===== src/rtl/temp_fifo.sv =====
// temp_fifo: DEPTH-entry first-word-fall-through buffer for temporary operands.
// Ports:
//   clk, rst_n          clock, asynchronous active-low reset
//   reg_wr, reg_rd      push temp_in / pop head this cycle
//   flush               synchronous clear of contents and error flags
//   temp_in             data to push
//   temp_out            head entry, 0 when empty
//   full, empty, count  occupancy status
//   ovf, udf            sticky overflow / underflow flags
module temp_fifo #(
  parameter int unsigned WIDTH = 16,
  parameter int unsigned DEPTH = 4,
  localparam int unsigned AW = $clog2(DEPTH)
) (
  input  logic             clk,
  input  logic             rst_n,
  input  logic             reg_wr,
  input  logic             reg_rd,
  input  logic             flush,
  input  logic [WIDTH-1:0] temp_in,
  output logic [WIDTH-1:0] temp_out,
  output logic             full,
  output logic             empty,
  output logic [AW:0]      count,
  output logic             ovf,
  output logic             udf
);

  localparam logic [AW:0] FULL_CNT = (AW+1)'(DEPTH);

  logic [WIDTH-1:0] mem [DEPTH];
  logic [AW-1:0]    wp;
  logic [AW-1:0]    rp;
  logic             push_ok;
  logic             pop_ok;

  // Status decode from the registered count
  assign empty = (count == '0);
  assign full  = (count == FULL_CNT);

  // A full buffer still accepts a push when the head is popped in the same cycle
  assign push_ok = reg_wr & (~full | reg_rd);
  assign pop_ok  = reg_rd & ~empty;

  // First-word fall-through head, driven only from registered state
  assign temp_out = empty ? '0 : mem[rp];

  // Storage array; contents are not reset
  always_ff @(posedge clk) begin
    if (!flush && push_ok) begin
      mem[wp] <= temp_in;
    end
  end

  // Pointers, occupancy and sticky error flags
  always_ff @(posedge clk or negedge rst_n) begin
    if (!rst_n) begin
      wp    <= '0;
      rp    <= '0;
      count <= '0;
      ovf   <= 1'b0;
      udf   <= 1'b0;
    end else if (flush) begin
      wp    <= '0;
      rp    <= '0;
      count <= '0;
      ovf   <= 1'b0;
      udf   <= 1'b0;
    end else begin
      if (push_ok) begin
        wp <= wp + AW'(1);
      end
      if (pop_ok) begin
        rp <= rp + AW'(1);
      end
      if (push_ok && !pop_ok) begin
        count <= count + (AW+1)'(1);
      end else if (pop_ok && !push_ok) begin
        count <= count - (AW+1)'(1);
      end
      if (reg_wr && full && !reg_rd) begin
        ovf <= 1'b1;
      end
      if (reg_rd && empty) begin
        udf <= 1'b1;
      end
    end
  end

endmodule


===== config.mk =====
export PLATFORM = asap7
export DESIGN_NAME = temp_fifo
export DESIGN_NICKNAME = d
export VERILOG_FILES = /design/src/rtl/temp_fifo.sv
export SDC_FILE = /design/constraint.sdc
export NUM_CORES = 1
export LEC_CHECK = 0
export BUFFER_PORTS_ARGS = -buffer_cell BUFx4_ASAP7_75t_R
export CAP_MARGIN = 20
export CORE_MARGIN = 0.75
export CORE_UTILIZATION = 55
export CORNER = WC
export CTS_BUF_LIST = BUFx8_ASAP7_75t_R
export DETAILED_ROUTE_END_ITERATION = 6
export MAX_ROUTING_LAYER = M5
export PLACE_DENSITY = 0.81
export SLEW_MARGIN = 10
export SYNTH_ARGS = -nofsm -noshare
export SYNTH_HDL_FRONTEND = slang
export SYNTH_SLANG_ARGS = --single-unit
export TNS_END_PERCENT = 10

===== constraint.sdc =====
# times in ps, capacitances in fF
create_clock -name clk -period 660 [get_ports clk]
set_input_delay 33 -clock clk [delete_from_list [all_inputs] [get_ports clk]]
set_output_delay 33 -clock clk [all_outputs]
set_load 1 [all_outputs]

===== asap7_excerpts/config.mk =====
# Excerpt of asap7/config.mk
# A value set with ?= is a default, which the design's own settings replace.
export DONT_USE_CELLS          = *x1p*_ASAP7* *xp*_ASAP7*
export DONT_USE_CELLS          += SDF* ICG*
export PLACE_DENSITY ?= 0.60
export MIN_ROUTING_LAYER       ?= M2
export MIN_CLK_ROUTING_LAYER   ?= M4
export MAX_ROUTING_LAYER       ?= M7

===== asap7_excerpts/tech.lef =====
# Excerpt of asap7/lef/asap7_tech_1x_201209.lef
LAYER M1
  TYPE ROUTING ;
  DIRECTION VERTICAL ;
  PITCH 0.036 ;
  WIDTH 0.018 ;
END M1
LAYER M2
  TYPE ROUTING ;
  DIRECTION HORIZONTAL ;
  WIDTH 0.018 ;
  PITCH 0.045 0.036 ;
END M2
LAYER M3
  TYPE ROUTING ;
  DIRECTION VERTICAL ;
  PITCH 0.036 ;
  WIDTH 0.018 ;
END M3
LAYER M4
  TYPE ROUTING ;
  DIRECTION HORIZONTAL ;
  PITCH 0.048 ;
  WIDTH 0.024 ;
END M4
LAYER M5
  TYPE ROUTING ;
  DIRECTION VERTICAL ;
  PITCH 0.048 ;
  WIDTH 0.024 ;
END M5
LAYER M6
  TYPE ROUTING ;
  DIRECTION HORIZONTAL ;
  PITCH 0.064 ;
  WIDTH 0.032 ;
END M6
LAYER M7
  TYPE ROUTING ;
  DIRECTION VERTICAL ;
  PITCH 0.064 ;
  WIDTH 0.032 ;
  TYPE ROUTING ;
  DIRECTION VERTICAL ;
END M7
# Excerpt of asap7/lef/asap7sc7p5t_28_R_1x_220121a.lef
SITE asap7sc7p5t
  CLASS CORE ;
  SIZE 0.054 BY 0.270 ;
END asap7sc7p5t

===== asap7_excerpts/setRC.tcl =====
# Excerpt of asap7/setRC.tcl
# Resistance in kohm and capacitance in fF, per um of wire. Final timing uses extracted values instead.
set_layer_rc -layer M2 -resistance 4.62311E-02 -capacitance 1.84542E-01
set_layer_rc -layer M3 -resistance 3.63251E-02 -capacitance 1.53955E-01
set_layer_rc -layer M4 -resistance 2.03083E-02 -capacitance 1.89434E-01
set_layer_rc -layer M5 -resistance 1.93005E-02 -capacitance 1.71593E-01
set_layer_rc -layer M6 -resistance 1.18619E-02 -capacitance 1.76146E-01
set_layer_rc -layer M7 -resistance 1.25311E-02 -capacitance 1.47030E-01
set_wire_rc -signal -resistance 3.23151E-02 -capacitance 1.73323E-01
set_wire_rc -clock -resistance 5.13971E-02 -capacitance 1.44549E-01

===== asap7_excerpts/cells.lib =====
/* Parts of the Liberty data used for synthesis and timing (excerpt, values as in the source).
   Cells: for some kinds of gate, the type with the most total area after synthesis of run 1. Some
   cells of the worst setup path after synthesis of run 1 are included. Delay tables are given for
   some arcs of that path. The other tables are samples, cut to their first index points. All files
   have the units and conditions of the first. Other cells, attributes and tables are omitted. */
/* asap7/lib/NLDM/asap7sc7p5t_AO_RVT_SS_nldm_211120.lib.gz */
library (asap7sc7p5t_AO_RVT_SS_nldm_211120) {
  delay_model : table_lookup;
  capacitive_load_unit (1,ff);
  leakage_power_unit : "1pW";
  time_unit : "1ps";
  voltage_unit : "1V";
  input_threshold_pct_fall : 50;
  input_threshold_pct_rise : 50;
  nom_temperature : 100;
  nom_voltage : 0.63;
  output_threshold_pct_fall : 50;
  output_threshold_pct_rise : 50;
  slew_lower_threshold_pct_fall : 10;
  slew_lower_threshold_pct_rise : 10;
  slew_upper_threshold_pct_fall : 90;
  slew_upper_threshold_pct_rise : 90;
  operating_conditions (PVT_0P63V_100C) {
    process : 1;
    temperature : 100;
    voltage : 0.63;
  }
  cell (AO21x1_ASAP7_75t_R) {
    area : 0.08748;
    leakage_power () {
      value : 1595.57;
    }
    pin (Y) {
      direction : output;
      function : "(A1 * A2) + (B)";
    }
    pin (A1) {
      direction : input;
      capacitance : 0.514506;
      rise_capacitance : 0.514506;
      fall_capacitance : 0.50706;
    }
    pin (A2) {
      direction : input;
      capacitance : 0.528252;
      rise_capacitance : 0.528014;
      fall_capacitance : 0.528252;
    }
    pin (B) {
      direction : input;
      capacitance : 0.529141;
      rise_capacitance : 0.525341;
      fall_capacitance : 0.529141;
    }
  }
}
/* asap7/lib/NLDM/asap7sc7p5t_INVBUF_RVT_SS_nldm_220122.lib.gz */
library (asap7sc7p5t_INVBUF_RVT_SS_nldm_211120) {
  lu_table_template (delay_template_7x7_x1) {
    variable_1 : input_net_transition;
    variable_2 : total_output_net_capacitance;
  }
  cell (BUFx12f_ASAP7_75t_R) {
    area : 0.26244;
    pin (Y) {
      direction : output;
      function : "A";
      timing () {
        related_pin : "A";
        timing_sense : positive_unate;
        timing_type : combinational;
        cell_fall (delay_template_7x7_x1) {
          index_1 ("5, 10, 20, 40, 80, 160, 320");
          index_2 ("5.76, 11.52, 23.04, 46.08, 92.16, 184.32, 368.64");
          values ( \
            "23.6918, 27.183, 32.9669, 43.2012, 62.624, 100.929, 177.244", \
            "25.4986, 28.969, 34.8363, 45.0602, 64.4995, 102.77, 179.099", \
            "29.0593, 32.5401, 38.3437, 48.5893, 68.0338, 106.332, 182.655", \
            "35.9052, 39.4659, 45.3064, 55.5714, 74.96, 113.255, 189.539", \
            "45.8674, 49.6192, 55.7432, 66.1975, 85.6424, 123.823, 200.111", \
            "59.0847, 63.2252, 69.7302, 80.5908, 100.303, 138.447, 214.637", \
            "76.0352, 80.6907, 87.8992, 99.342, 119.361, 157.613, 233.772" \
          );
        }
      }
    }
    pin (A) {
      direction : input;
      capacitance : 2.17579;
      rise_capacitance : 2.17579;
      fall_capacitance : 2.17482;
    }
  }
}
/* asap7/lib/NLDM/asap7sc7p5t_OA_RVT_SS_nldm_211120.lib.gz */
library (asap7sc7p5t_OA_RVT_SS_nldm_211120) {
  power_lut_template (power_template_7x7_x1) {
    variable_1 : input_transition_time;
    variable_2 : total_output_net_capacitance;
  }
  cell (OA211x2_ASAP7_75t_R) {
    area : 0.11664;
    leakage_power () {
      value : 2244.72;
    }
    pin (Y) {
      direction : output;
      function : "(A1 * B * C) + (A2 * B * C)";
      internal_power () {
        related_pin : "C";
        when : "(!A1 * A2 * B)";
        rise_power (power_template_7x7_x1) {
          index_1 ("5, 10");
          index_2 ("1.44, 2.88");
          values ( \
            "0.144204, 0.147983", \
            "0.143526, 0.147316" \
          );
        }
      }
    }
    pin (A1) {
      direction : input;
      capacitance : 0.452518;
      rise_capacitance : 0.450054;
      fall_capacitance : 0.452518;
    }
    pin (A2) {
      direction : input;
      capacitance : 0.481403;
      rise_capacitance : 0.481403;
      fall_capacitance : 0.480953;
    }
    pin (B) {
      direction : input;
      capacitance : 0.364942;
      rise_capacitance : 0.364942;
      fall_capacitance : 0.359935;
    }
    pin (C) {
      direction : input;
      capacitance : 0.375156;
      rise_capacitance : 0.375156;
      fall_capacitance : 0.368269;
    }
  }
}
/* asap7/lib/NLDM/asap7sc7p5t_SEQ_RVT_SS_nldm_220123.lib */
library (asap7sc7p5t_SEQ_RVT_SS_nldm_220123) {
  power_lut_template (passive_power_template_7x1) {
    variable_1 : input_transition_time;
  }
  cell (DFFHQNx1_ASAP7_75t_R) {
    area : 0.2916;
    leakage_power () {
      value : 3148.24;
    }
    pin (QN) {
      direction : output;
      function : "IQN";
    }
    pin (CLK) {
      direction : input;
      capacitance : 0.446638;
      rise_capacitance : 0.446567;
      fall_capacitance : 0.446638;
      internal_power () {
        when : "(!D * !QN)";
        fall_power (passive_power_template_7x1) {
          index_1 ("5, 10, 20");
          values ( \
            "0.451302, 0.449199, 0.445102" \
          );
        }
      }
    }
    pin (D) {
      direction : input;
      capacitance : 0.524726;
      rise_capacitance : 0.524726;
      fall_capacitance : 0.518657;
    }
    ff (IQN,IQNN) {
      clocked_on : "CLK";
      next_state : "!D";
    }
  }
}
/* asap7/lib/NLDM/asap7sc7p5t_SIMPLE_RVT_SS_nldm_211120.lib.gz */
library (asap7sc7p5t_SIMPLE_RVT_SS_nldm_211120) {
  lu_table_template (delay_template_7x7_x1) {
    variable_1 : input_net_transition;
    variable_2 : total_output_net_capacitance;
  }
  cell (NAND2x2_ASAP7_75t_R) {
    area : 0.1458;
    pin (Y) {
      direction : output;
      function : "(!A) + (!B)";
      timing () {
        related_pin : "B";
        timing_sense : negative_unate;
        timing_type : combinational;
        cell_rise (delay_template_7x7_x1) {
          index_1 ("5, 10, 20, 40, 80, 160, 320");
          index_2 ("1.44, 2.88, 5.76, 11.52, 23.04, 46.08, 92.16");
          values ( \
            "12.5531, 17.464, 26.9056, 45.491, 82.4488, 156.264, 303.832", \
            "14.2328, 19.1879, 28.5666, 47.2106, 84.1938, 158.037, 305.62", \
            "17.7064, 22.496, 32.0957, 50.7864, 87.796, 161.614, 309.143", \
            "23.2688, 29.5775, 39.4848, 58.0699, 95.0399, 168.9, 316.62", \
            "31.0298, 39.5017, 52.8463, 73.075, 109.878, 183.916, 331.318", \
            "41.5587, 53.3511, 71.7059, 99.4374, 140.659, 214.052, 361.348", \
            "56.8336, 72.1431, 97.1598, 135.037, 192.07, 276.073, 422.826" \
          );
        }
      }
    }
    pin (A) {
      direction : input;
      capacitance : 1.79122;
      rise_capacitance : 1.79122;
      fall_capacitance : 1.73033;
    }
    pin (B) {
      direction : input;
      capacitance : 1.91095;
      rise_capacitance : 1.91095;
      fall_capacitance : 1.90864;
    }
  }
}

# Word-level counts from Yosys, hierarchy flattened
# Memory sizes are Yosys's and may differ from the RTL's.
# Index checks and enable logic that the tools add are counted.
[totals]
ramBits = 64
inputBits = 21
rom_bits = 0
latchBits = 0
mem_count = 1
elab_cells = 46
out_inout_bits = 23
register_bits = 9
[memory_table]
columns = ["memory", "words", "width", "read_ports", "rd_clocked_by_memory_dff", "write_ports", "line", "source"]
rows = [
  ["mem", 4, 16, 1, 0, 1, "31", "logic [WIDTH-1:0] mem [DEPTH];"],
]
[op_classes]
multipliers = 0
div_mod_pow = 0
eq_ne = 1
shift = 0
magnitude_cmp = 0
addsub = 4
bitwise = 5
n_reduce_logical = 16
muxes = 14
[ops]
columns = ["operator", "n"]
rows = [
  ["$mux W16", 1],
  ["$mux W3", 3],
  ["$mux W2", 4],
  ["$reduce_bool A2 Y1", 4],
  ["$logic_and A1 B1 Y1", 6],
  ["$mux W1", 6],
  ["$add A2 B1 Y2 const B", 2],
  ["$logic_not A1 Y1", 4],
  ["$add A3 B1 Y3 const B", 1],
  ["$eq A3 B3 Y1 const B", 1],
  ["$logic_not A3 Y1", 1],
  ["$reduce_bool A3 Y1", 1],
  ["$sub A3 B1 Y3 const B", 1],
  ["$and A1 B1 Y1", 2],
  ["$not A1 Y1", 2],
  ["$or A1 B1 Y1", 1],
]

# Logic depth before layout (Yosys ltp)
# Gate-level depths: netlist of run 1.
[depth]
word_depth = 9
ltp_mapped = 7
ltp_nobuf = 6

# Least setup slack after synthesis of run 1
# OpenSTA, ideal clock, no wires.
[synth_timing]
path_type = "reg2reg"
from = "register count[2]"
to = "register wp[1]"
t_arrival_ps = 348.4
path_slack_ps = 276.6
setup_time_ps = 35.0
t_required_ps = 625.0
n_path_buf = 3
stages_incl_launch_ff = 8
synth_period_minus_slack_ps = 383.4
cell_sequence = "DFFASRHQNx1 -> BUFx6f -> OR2x2 -> OA211x2 -> BUFx6f -> BUFx12f -> OR3x1 -> NAND2x2"
[synth_via]
elab_chain_cells = 5
[synth_lines]
columns = ["element", "line", "source"]
rows = [
  ["from (decl)", "24", "output logic [AW:0] count,"],
  ["from (signal assigned)", "77", "count <= count + (AW+1)'(1);"],
  ["from (signal assigned)", "79", "count <= count - (AW+1)'(1);"],
  ["$eq A3 B3 Y1", "39", "assign full = (count == FULL_CNT);"],
  ["$not A1 Y1", "42", "assign push_ok = reg_wr & (~full | reg_rd);"],
  ["$or A1 B1 Y1", "42", ""],
  ["$and A1 B1 Y1", "42", ""],
  ["$reduce_bool A2 Y1 (no source line)", "-", ""],
  ["to (signal assigned)", "71", "wp <= wp + AW'(1);"],
  ["to (decl)", "32", "logic [AW-1:0] wp;"],
]
# No other way between the ends.
# A chain may end at the register's enable or synchronous reset.

# Final worst setup path of run 1
[layout_timing]
from = "register rp[0]"
to = "output temp_out[6]"
[layout_via]
elab_chain_cells = 2
[layout_lines]
columns = ["element", "line", "source"]
rows = [
  ["from (decl)", "33", "logic [AW-1:0] rp;"],
  ["from (signal assigned)", "74", "rp <= rp + AW'(1);"],
  ["$mem_v2 Z4 W16", "-", ""],
  ["$mux W16", "46", "assign temp_out = empty ? '0 : mem[rp];"],
  ["to (decl)", "21", "output logic [WIDTH-1:0] temp_out,"],
]
# No other way between the ends.

# The excerpt's cells in the synthesized netlist of run 1
[synth_cell_usage]
columns = ["cell_type", "n", "total_area_um2"]
rows = [
  ["DFFHQNx1", 64, 18.662],
  ["OA211x2", 34, 3.966],
  ["AO21x1", 41, 3.587],
  ["NAND2x2", 3, 0.437],
  ["BUFx12f", 1, 0.262],
  ["other types (25)", 295, 26.871],
  ["all cells", 438, 53.786],
]

# Cell delays on the worst setup path before layout of run 1
# OpenSTA, ideal clock, no wires.
[synth_path_start]
path_type = "reg2reg"
launch_clock_arrival_ps = 0.0
[synth_arcs]
columns = ["cell_type", "pins", "edge_in_out", "input_slew_ps", "load_cap_fF", "arc_delay_ps"]
rows = [
  ["DFFASRHQNx1", "CLK -> QN", "rise -> fall", 0.0, 1.12, 83.7],
  ["BUFx6f", "A -> Y", "fall -> fall", 40.5, 6.56, 40.0],
  ["OR2x2", "A -> Y", "fall -> fall", 18.9, 1.50, 39.4],
  ["OA211x2", "A2 -> Y", "fall -> fall", 17.9, 1.12, 50.6],
  ["BUFx6f", "A -> Y", "fall -> fall", 22.9, 7.92, 35.3],
  ["BUFx12f", "A -> Y", "fall -> fall", 20.6, 5.48, 29.1],
  ["OR3x1", "C -> Y", "fall -> fall", 12.6, 1.91, 53.3],
  ["NAND2x2", "B -> Y", "fall -> rise", 30.7, 0.53, 17.1],
]
[synth_path_end]
t_arrival_ps = 348.4
t_required_ps = 625.0
path_slack_ps = 276.6

==> results of run 1 <==
[power groups by stage]
stage	combinational, µW	sequential [µW]	clock, µW
after floorplan	70.3	157	0
after global placement	81.9	159	0
after detailed placement	83.3	159	0
after CTS	84.0	155	80.9
after global routing	89.0	157	84.2
final	84.3	155	80.6
[layout make-up]
class / count / share of cell area
Clock buffer: 10 / 0.0290
Clock inverter: 6 / 0.00701
Inverter: 77 / 0.0561
Multi-Input combinational cell: 253 / 0.417
Sequential cell: 73 / 0.366
Tap cell: 72 / 0.0348
Tie cell: 9 / 0.00653
Timing Repair Buffer: 51 / 0.0832
[final timing paths]
path	startpoint	to	slack, ps
max	rp[0]$_DFFE_PN0P_	temp_out[6]	182
min in group asynchronous	rst_n	count[1]$_DFFE_PN0P_	11
min reg2reg	mem[1][6]$_DFFE_PP_	mem[1][6]$_DFFE_PP_	98
max reg2reg	count[2]$_DFFE_PN0P_	mem[0][6]$_DFFE_PP_	194
max in group asynchronous	rst_n	wp[0]$_DFFE_PN0P_	627
min	flush	count[0]$_DFFE_PN0P_	8
[registers in the layout, indices dropped and copies added, names as in the netlist]
signal and count:
rp 2, wp 2, ovf 1, count 3, udf 1, mem 64
[synthesized netlist by cell type (2+ instances only)]
library cell	instances	share of area
AND2x2	6	0.0098
AND3x1	20	0.033
AND4x1	33	0.063
AO21x1	41	0.067
AO21x2	9	0.017
BUFx2	25	0.034
BUFx4f	3	0.0065
BUFx6f	4	0.011
DFFASRHQNx1	9	0.063
DFFHQNx1	64	0.35
INVx1	76	0.062
NAND2x1	34	0.055
NAND2x2	3	0.0081
NOR2x1	3	0.0049
OA211x2	34	0.074
OA21x2	36	0.068
OR3x1	8	0.013
OR4x1	17	0.032
XOR2x2	2	0.0060
[routing by layer]
layer / GRT usage / vias to the layer above / routed length [µm]
M6: - / 0 / 0
M7: - / - / 0
M4: 0.0252 / 43 / 103
M3: 0.213 / 262 / 529
M2: 0.235 / 2069 / 392
M5: 0.0305 / 0 / 26
M1: - / 1559 / -
[timing repair]
action                                 4_1_cts  5_1_grt
endpoints found under the hold margin        9        0
setup buffers                                0        0
hold buffers                                 2        0
[logic make-up after synthesis]
| kind of cell | Yosys count |
|---|---|
| AO/OA/AOI/OAI | 124 |
| XOR/XNOR | 3 |
| AND/OR/NAND/NOR | 126 |
| flip-flops | 73 |
| other | 1 |
| buffers and inverters | 111 |
[through the flow]
step                hold slack [ps]  instances  total power [µW]  area (µm²)
floorplan                      4.75        446               227        54.1
global placement               39.4        533               240        58.0
detailed placement             39.7        533               242        58.0
CTS                            7.17        551               320        60.3
global route                   7.88        551               330        60.3
finish                         7.66        551               320        60.3
[worst max-delay path: cells and delay by family (launching register included)]
kind | cells | cell delay [ps]
AND/OR/NAND/NOR | 1 | 28
buffers and inverters | 2 | 133
flip-flops | 1 | 81
AO/OA/AOI/OAI | 2 | 100
==> key figures, run 1 <==
Logic synthesis
  – Xor-xnor portion of the synthesized cell area: 0.00895
  – Post-synth top flop: DFFHQNx1
  – Post-synth cell types: 30
  – Main combinational cell family by area after synthesis: compound AO/OA/AOI/OAI gates
  – Yosys reg bits: 73
  – Syn Area/Cell: 0.123 µm²
  – Post-synthesis simple-gate area fraction: 0.222
  – Synth warnings: 1
  – Mapped cell area: between 50 and 60 µm²
  – Area share of fa/ha/maj cells after synthesis: 0
  – Post-synthesis compound-gate area fraction: 0.237
  – Sequential fraction of the synthesis area: 0.410
  – Async SR Flop Fraction: 0.123
  – Post-Synthesis Cells: 438

CTS
  – Cts bufs inserted: 9
  – Clk sinks: 73
  – PostCTS Resize Cnt: 0
  – CTS max path bufs: 2
  – Clock transition at path regs: about 23 ps
  – CTS tree: done
  – Maximum level of the CTS H-tree: 3
  – Later-pin clock latency in the skew report: 75 ps
  – Root Driver: BUFx8

Floorplan
  – Initial Utilization: 0.560
  – Die Width: 11.4 µm
  – Core Area: 96.1 µm²
  – Die area: 130 µm²
  – Top Ports: 44
  – Standard-cell rows: 36
  – Die Y: 11.4 µm

Drt
  – Per-cell routed wire length: 1.91 µm
  – Vias per cell: approximately 7.1
  – ANT nets after route: 0
  – Detailed Routing Iterations Pass 1: 4
  – Vias: 3,933
  – Drt total wl: 1050 µm
  – First DRT Iteration DRCs: between 100 and 150
  – DRC: 0

STA
  – Max_slew headroom: 0.207
  – Final worst setup slack: 182 ps
  – FMAX: 2090 MHz
  – Post-layout minimum cycle time: 478 ps
  – Final slew viol count: 0
  – Fin crit share: 0.725
  – Setup TNS: 0 ps
  – RSZ-0062 raised after global routing: no
  – Setup Viol. Count Final: 0
  – Final Skew: roughly 3.7 ps
  – Final hold viol count: 0
  – Slew @ Worst Pin: 254 ps

Flow run
  – Maxcap violations: 0

Finish
  – Commonest non-fill, non-tap cell in the layout: INVx1
  – Register area: between 20 and 25 µm²
  – Antenna diodes: 0
  – Most frequent cells in the layout: 77 x INVx1, 64 x DFFHQNx1, 43 x BUFx4
  – Area added between synthesis and finish: 12.1%
  – Share of layout cells above drive strength 1: 0.338
  – Fill cell total of the finished layout: 503
  – Final net count: 495
  – Area of the multi-input gates: 25.2 µm²
  – Core Util, Final: 0.628

Power and ir drop
  – Clock Power Share: 0.252
  – Combinational Power Share: 0.263
  – Pwr Density: 5310 nW/µm²
  – Peak supply drop: between 1.5 and 2 mV
  – Internal power: 232 µW
  – Sw Ratio: 0.275
  – Static leakage: 0.739 µW
  – Seq pwr share: 0.485
  – Psw: a little under 90 µW

Worst hold path
  – Hold depth: 3
  – Worst hold-check path type: in2reg

Global routing
  – GRT Total Usage: 0.135
  – Number of global-route vias before repair: 3,668
  – First-pass GRT wire length: 1680 µm
  – GRT Residual Overflow: 0
  – Largest net degree at the start of global routing: 67

Critical path
  – Required @ worst endpoint: 627 ps
  – Worst path slowest cell: BUFx5
  – CP Cell Sequence: BUFx5 > NAND2x1 > OA211x2 > OA21x2 > BUFx4
  – Reg2reg path depth: 5
  – Worst Setup Path Type: reg2out
  – CP peak stage delay: 94 ps
  – CP Launch Type: flip-flop
  – Worst-path fanout max: 66
  – CP arrival: between 400 and 500 ps
  – Setup crit end kind: primary output

Place
  – Port Buffers: 43
  – Pre-CTS setup slack: 197 ps
  – Routability congestion estimate: 0.590
  – DP HPWL: 667 µm

Outcome
  – Status: finished, final reports clean
Power figures use the tool's default switching activity.
==> inputs of run 2 (changes only) <==
==> constraint.sdc (replaced) <==
# times in ps, capacitances in fF
create_clock -name clk -period 484 [get_ports clk]
set_input_delay 24.2 -clock clk [delete_from_list [all_inputs] [get_ports clk]]
set_output_delay 24.2 -clock clk [all_outputs]
set_load 1 [all_outputs]
==> run 2 against run 1 <==
  * Sequential power increased by 37%
  * Hold slack got worse by 5.6 ps
  * Register-to-register slack got worse by 130 ps
  * Routed wire length decreased by 0.57%
  * Critical path depth unchanged
  * Clock skew increased by 0.65 ps
  * Critical endpoint is now temp_out[9]
==> key figures, run 2 (synthesized netlist as in run 1, its figures left out) <==
Place
  – Pre-CTS setup slack: 64.1 ps (-133 ps)
  – DP HPWL: 663 µm (-0.57%)
  – Port Buffers: 43 (unchanged)
  – Routability congestion estimate: 0.581 (-1.6%)

STA
  – Setup Viol. Count Final: 0 (unchanged)
  – RSZ-0062 raised after global routing: no
  – Fin crit share: 0.930
  – FMAX: 2220 MHz
  – Max_slew headroom: 0.234 (+0.0270)
  – Final slew viol count: 0 (unchanged)
  – Final Skew: 4.31 ps (+0.653 ps)
  – Post-layout minimum cycle time: between 400 and 500 ps
  – Final hold viol count: 0 (unchanged)
  – Final worst setup slack: 34.0 ps (-148 ps)
  – Slew @ Worst Pin: 245 ps (-8.65 ps)
  – Setup TNS: 0 ps (unchanged)

Global routing
  – GRT Residual Overflow: 0 (unchanged)
  – Largest net degree at the start of global routing: 49 (-27%)
  – GRT Total Usage: 0.137 (+0.00167)
  – First-pass GRT wire length: 1690 µm (+0.53%)
  – Number of global-route vias before repair: 3,607 (-1.7%)

Finish
  – Share of layout cells above drive strength 1: 0.348 (+0.00953)
  – Antenna diodes: 0 (unchanged)
  – Fill cell total of the finished layout: 522 (+3.8%)
  – Most frequent cells in the layout: 77 x INVx1, 64 x DFFHQNx1, 43 x BUFx4
  – Biggest register: mem
  – Largest registers: mem (64), count (3)
  – Commonest non-fill, non-tap cell in the layout: INVx1
  – Final net count: 502 (+1.4%)
  – Max FFs per register: 64 (unchanged)
  – Area added between synthesis and finish: 12.8%

Power and ir drop
  – Static leakage: 0.746 µW (+0.88%)
  – Peak supply drop: 3.14 mV (+74%)
  – Pwr Density: 7090 nW/µm² (+34%)
  – Total power: 430 µW (+34%)

Outcome
  – Status: finished, final reports clean

Floorplan
  – Standard-cell rows: 36 (unchanged)
  – Initial Utilization: 0.560 (unchanged)
  – Die Y: 11.4 µm (unchanged)
  – Top Ports: 44 (unchanged)
  – Die area: 130 µm² (unchanged)
  – Core Area: 96.1 µm² (unchanged)
  – Die Width: 11.4 µm (unchanged)

Critical path
  – Worst-path fanout max: 16 (-76%)
  – Required @ worst endpoint: 460 ps (-167 ps)
  – Reg2reg start: count[0]$_DFFE_PN0P_
  – R2R Setup Slk: 61 ps (-132 ps)
  – CP arrival: 426 ps (-20 ps)
  – CP peak stage delay: 113 ps (+19 ps)
  – Setup crit end kind: primary output
  – Reg2reg path depth: 4 (-1)
  – Worst path slowest cell: DFFASRHQNx1
  – CP top delay family: flip-flops
  – CP Cell Sequence: AND2x2 > NAND2x2 > BUFx2 > OA21x2 > BUFx4
  – Worst reg2reg endpoint: mem[2][7]$_DFFE_PP_
  – WP buf/inv: 2 (unchanged)
  – CP Launch Type: flip-flop
  – Worst Setup Path Type: reg2out

CTS
  – Clock transition at path regs: 23 ps (about the same)
  – Cts bufs inserted: 9 (unchanged)
  – Clk sinks: 73 (unchanged)
  – Later-pin clock latency in the skew report: 75 ps (about the same)
  – Root Driver: BUFx8
  – CTS max path bufs: 2 (unchanged)
  – CTS tree: done
  – Maximum level of the CTS H-tree: 3 (unchanged)
  – Post-CTS setup buffers: 0 (unchanged)

Flow run
  – Maxcap violations: 0 (unchanged)

Drt
  – Per-cell routed wire length: 1.87 µm (-1.8%)
  – DRC: 0 (unchanged)
  – Detailed Routing Iterations Pass 1: 4 (unchanged)
  – Drt total wl: 1050 µm (-0.57%)
  – Vias per cell: 7.06 (-1.1%)
  – Vias: 3,938 (+0.13%)
  – ANT nets after route: 0 (unchanged)
  – First DRT Iteration DRCs: 155 (+29%)

Worst hold path
  – Worst hold-check path type: in2async
[run 2: cell count changes in the layout (fill, tap and decap cells not counted), sizes merged]
cell,before,now
INV,83,84
BUF,61,67
[run 2: layout make-up]
cell class | instances | area [µm²] | share of cell area
clock buffers | 9 | 1.57 | 0.0259
tie cells | 9 | 0.394 | 0.00649
repair buffers | 58 | 5.54 | 0.0913
flip-flops and latches | 73 | 22.1 | 0.364
inverters | 77 | 3.38 | 0.0557
clock inverters | 7 | 0.452 | 0.00745
multi-input cells | 253 | 25.2 | 0.415
well taps | 72 | 2.10 | 0.0346
[run 2: power by group]
group	leakage [µW]	switching, µW	total (µW)	internal, µW
logic	0.504	51.0	115	63.3
registers	0.206	16.8	212	195
clock network	0.0357	50.9	104	53.0
total	0.746	119	430	311
[run 2: how the worst max path moves through the flow]
stage	from	endpoint	slack (ps)	depth (start not counted)
CTS	count[1]$_DFFE_PN0P_	temp_out[9]	33	5
finish	count[1]$_DFFE_PN0P_	temp_out[9]	34	5
detailed placement	count[0]$_DFFE_PN0P_	mem[2][11]$_DFFE_PP_	64	4
global placement	count[0]$_DFFE_PN0P_	mem[2][13]$_DFFE_PP_	77	4
global route	count[1]$_DFFE_PN0P_	temp_out[5]	19	5
floorplan	count[2]$_DFFE_PN0P_	wp[1]$_DFFE_PN0P_	101	7
[run 2: layer usage]
layer	GRT usage	wire length, µm
M7	-	0
M6	-	0
M5	0.0355	33
M4	0.0227	107
M3	0.208	517
M2	0.245	386
[run 2: repair_timing]
action | 4_1_cts | 5_1_grt
hold buffers | 3 | 0
gates resized for setup | 0 | 0
endpoints found under the hold margin | 11 | 0
[run 2: per-stage QoR]
stage | std cells | hold slack [ps] | area [µm²] | util
floorplan | 446 | -4.05 | 54.1 | -
global placement | 539 | 30.6 | 58.5 | 0.609
detailed placement | 539 | 30.9 | 58.5 | 0.609
CTS | 558 | 1.88 | 60.7 | 0.632
global route | 558 | 1.80 | 60.7 | 0.632
finish | 558 | 2.05 | 60.7 | 0.632
[run 2: worst min-delay path: cells and delay by family]
kind / cells / cell delay (ps)
buffers and inverters: 3 / 95
==> inputs of run 3 (changes only) <==
--- a/config.mk
+++ b/config.mk
@@ -14,6 +14,7 @@
 export DETAILED_ROUTE_END_ITERATION = 6
 export MAX_ROUTING_LAYER = M5
 export PLACE_DENSITY = 0.81
+export REMOVE_ABC_BUFFERS = 1
 export SLEW_MARGIN = 10
 export SYNTH_ARGS = -nofsm -noshare
 export SYNTH_HDL_FRONTEND = slang
==> run 3 against run 2 <==
  * Non-clock buffer count stayed put
  * Sequential power hardly changed
  * Die area stayed put
  * Register-to-register slack better by 12 ps
  * Routed wire length is 2.9% higher
  * Clock power is 12% higher
  * Combinational power hardly changed
  * Critical path type unchanged
  * Largest cell class unchanged
==> key figures, run 3 (synthesized netlist as in run 1, its figures left out) <==
Outcome
  – Status: finished, final reports clean

Drt
  – Vias: 3,980 (+1.1%)
  – First DRT Iteration DRCs: 145 (-6.5%)
  – Per-cell routed wire length: 1.93 µm (+2.9%)
  – Drt total wl: 1080 µm (+2.9%)
  – Detailed Routing Iterations Pass 1: 4 (unchanged)
  – Vias per cell: 7.13 (+1.1%)
  – DRC: 0 (unchanged)
  – ANT nets after route: 0 (unchanged)

STA
  – Final Skew: 4.13 ps (-0.176 ps)
  – RSZ-0062 raised after global routing: no
  – Setup Viol. Count Final: 0 (unchanged)
  – Fin crit share: 0.962 (+0.0324)
  – Post-layout minimum cycle time: 466 ps (+15.7 ps)
  – Slew @ Worst Pin: 249 ps (+3.69 ps)
  – Final hold viol count: 0 (unchanged)
  – Final slew viol count: 0 (unchanged)
  – Setup TNS: 0 ps (unchanged)
  – FMAX: 2150 MHz (-3.4%)
  – Final worst setup slack: 18.3 ps (-15.7 ps)
  – Max_slew headroom: 0.222 (-0.0115)

Finish
  – Largest registers: mem (64), count (3)
  – Antenna diodes: 0 (unchanged)
  – Biggest register: mem
  – Share of layout cells above drive strength 1: 0.348 (unchanged)
  – Commonest non-fill, non-tap cell in the layout: INVx1
  – Area added between synthesis and finish: 13.4%
  – Max FFs per register: 64 (unchanged)
  – Post-Layout Cell Count: 558 (unchanged)
  – Most frequent cells in the layout: 77 x INVx1, 64 x DFFHQNx1, 43 x BUFx4
  – Final net count: 502 (unchanged)
  – Post-layout instance area: 61.0 µm² (+0.46%)

CTS
  – Clk sinks: 73 (unchanged)
  – Cts bufs inserted: 9 (unchanged)
  – Later-pin clock latency in the skew report: 75 ps (about the same)
  – Hold_buf cts: 3 (unchanged)
  – Maximum level of the CTS H-tree: 3 (unchanged)
  – CTS max path bufs: 2 (unchanged)
  – Post-CTS setup buffers: 0 (unchanged)
  – Clock transition at path regs: 23 ps (about the same)
  – CTS tree: done
  – Root Driver: BUFx8
  – PostCTS Resize Cnt: 0 (unchanged)

Place
  – DP HPWL: 658 µm (-0.83%)
  – Pre-CTS setup slack: 74.5 ps (+10.4 ps)
  – Port Buffers: 43 (unchanged)
  – Routability congestion estimate: 0.569 (-2.1%)
  – Placed Instances: 539 (unchanged)
  – Placed cell area: 58.5 µm² (about the same)

Floorplan
  – Die area: 130 µm² (unchanged)
  – Die Width: 11.4 µm (unchanged)
  – Initial Utilization: 0.560 (unchanged)
  – Standard-cell rows: 36 (unchanged)
  – Core Area: 96.1 µm² (unchanged)
  – Top Ports: 44 (unchanged)
  – Die Y: 11.4 µm (unchanged)

Critical path
  – Setup crit end kind: primary output
  – WP buf/inv: 2 (unchanged)
  – Worst-path fanout max: 66 (+50)
  – CP Cell Sequence: BUFx5 > NAND2x1 > OA211x2 > OA21x2 > BUFx4
  – CP arrival: 441 ps (+16 ps)
  – Worst Setup Path Type: reg2out
  – CP peak stage delay: 98 ps (-15 ps)
  – CP top delay family: buffers and inverters
  – Required @ worst endpoint: 460 ps (about the same)
  – CP Launch Type: flip-flop
  – Worst path slowest cell: BUFx5

Global routing
  – GRT Residual Overflow: 0 (unchanged)
  – Routing usage on M2: 0.241 (-0.00443)
  – Grt M3 use: 0.224 (+0.0162)
  – First-pass GRT wire length: 1730 µm (+2.5%)
  – M4 GRT Util: 0.0281 (+0.00543)
  – GRT Total Usage: 0.139 (+0.00242)
  – Largest net degree at the start of global routing: 67 (+37%)
  – Grt peak-use layer: M2
  – Number of global-route vias before repair: 3,781 (+4.8%)

Flow run
  – Maxcap violations: 0 (unchanged)

Power and ir drop
  – Peak supply drop: 2.82 mV (-10%)
  – Pwr Density: 7270 nW/µm² (+2.5%)
  – Total power: 443 µW (+3.0%)
  – Static leakage: 0.752 µW (+0.88%)

Worst hold path
  – Worst hold-check path type: in2async
-- run 3: through the flow --
| step | hold slack (ps) | utilization |
|---|---|---|
| 2_1_floorplan | -4.05 | - |
| 3_3_place_gp | 30.4 | 0.609 |
| 3_5_place_dp | 30.7 | 0.609 |
| 4_1_cts | 1.52 | 0.635 |
| 5_1_grt | 1.86 | 0.635 |
| 6_report | 1.91 | 0.635 |
-- run 3: final cells by class --
type,count,area (µm²)
clock buffer,11,1.92
clock inverter,5,0.365
fill,512,35.1
inverter,77,3.38
multi-input combinational,253,25.2
sequential,73,22.1
tap,72,2.10
tie,9,0.394
timing repair buffer,58,5.55
-- run 3: metal layers --
| layer | vias to the layer above | routed length [µm] |
|---|---|---|
| M2 | 2135 | 406 |
| M7 | - | 0 |
| M1 | 1573 | - |
| M5 | 0 | 27 |
| M6 | 0 | 0 |
| M3 | 243 | 538 |
| M4 | 29 | 103 |
-- run 3: worst paths after layout --
kind / slack (ps) / from / end / cells after the start
worst min-delay path: 2 / rst_n / ovf$_DFFE_PN0P_ / 3
max in group asynchronous: 459 / rst_n / wp[0]$_DFFE_PN0P_ / 3
worst min register to register: 97 / mem[1][0]$_DFFE_PP_ / mem[1][0]$_DFFE_PP_ / 2
worst max register to register: 73 / count[0]$_DFFE_PN0P_ / mem[0][9]$_DFFE_PP_ / 4
min in group clk: 13 / temp_in[2] / mem[1][2]$_DFFE_PP_ / 3
worst max-delay path: 18 / rp[0]$_DFFE_PN0P_ / temp_out[6] / 5
-- run 3: worst register-to-register path, delay by kind of cell (launching register included) --
kind | cells | stage delay, ps
AOI/OAI and AO/OA | 2 | 122
DFF | 1 | 108
and+or+nand+nor | 2 | 162
-- run 3: report_power, final --
group | total [µW] | switching (µW) | internal (µW)
clock | 116 | 52.9 | 63.4
combinational | 115 | 51.4 | 63.5
sequential | 211 | 16.8 | 195
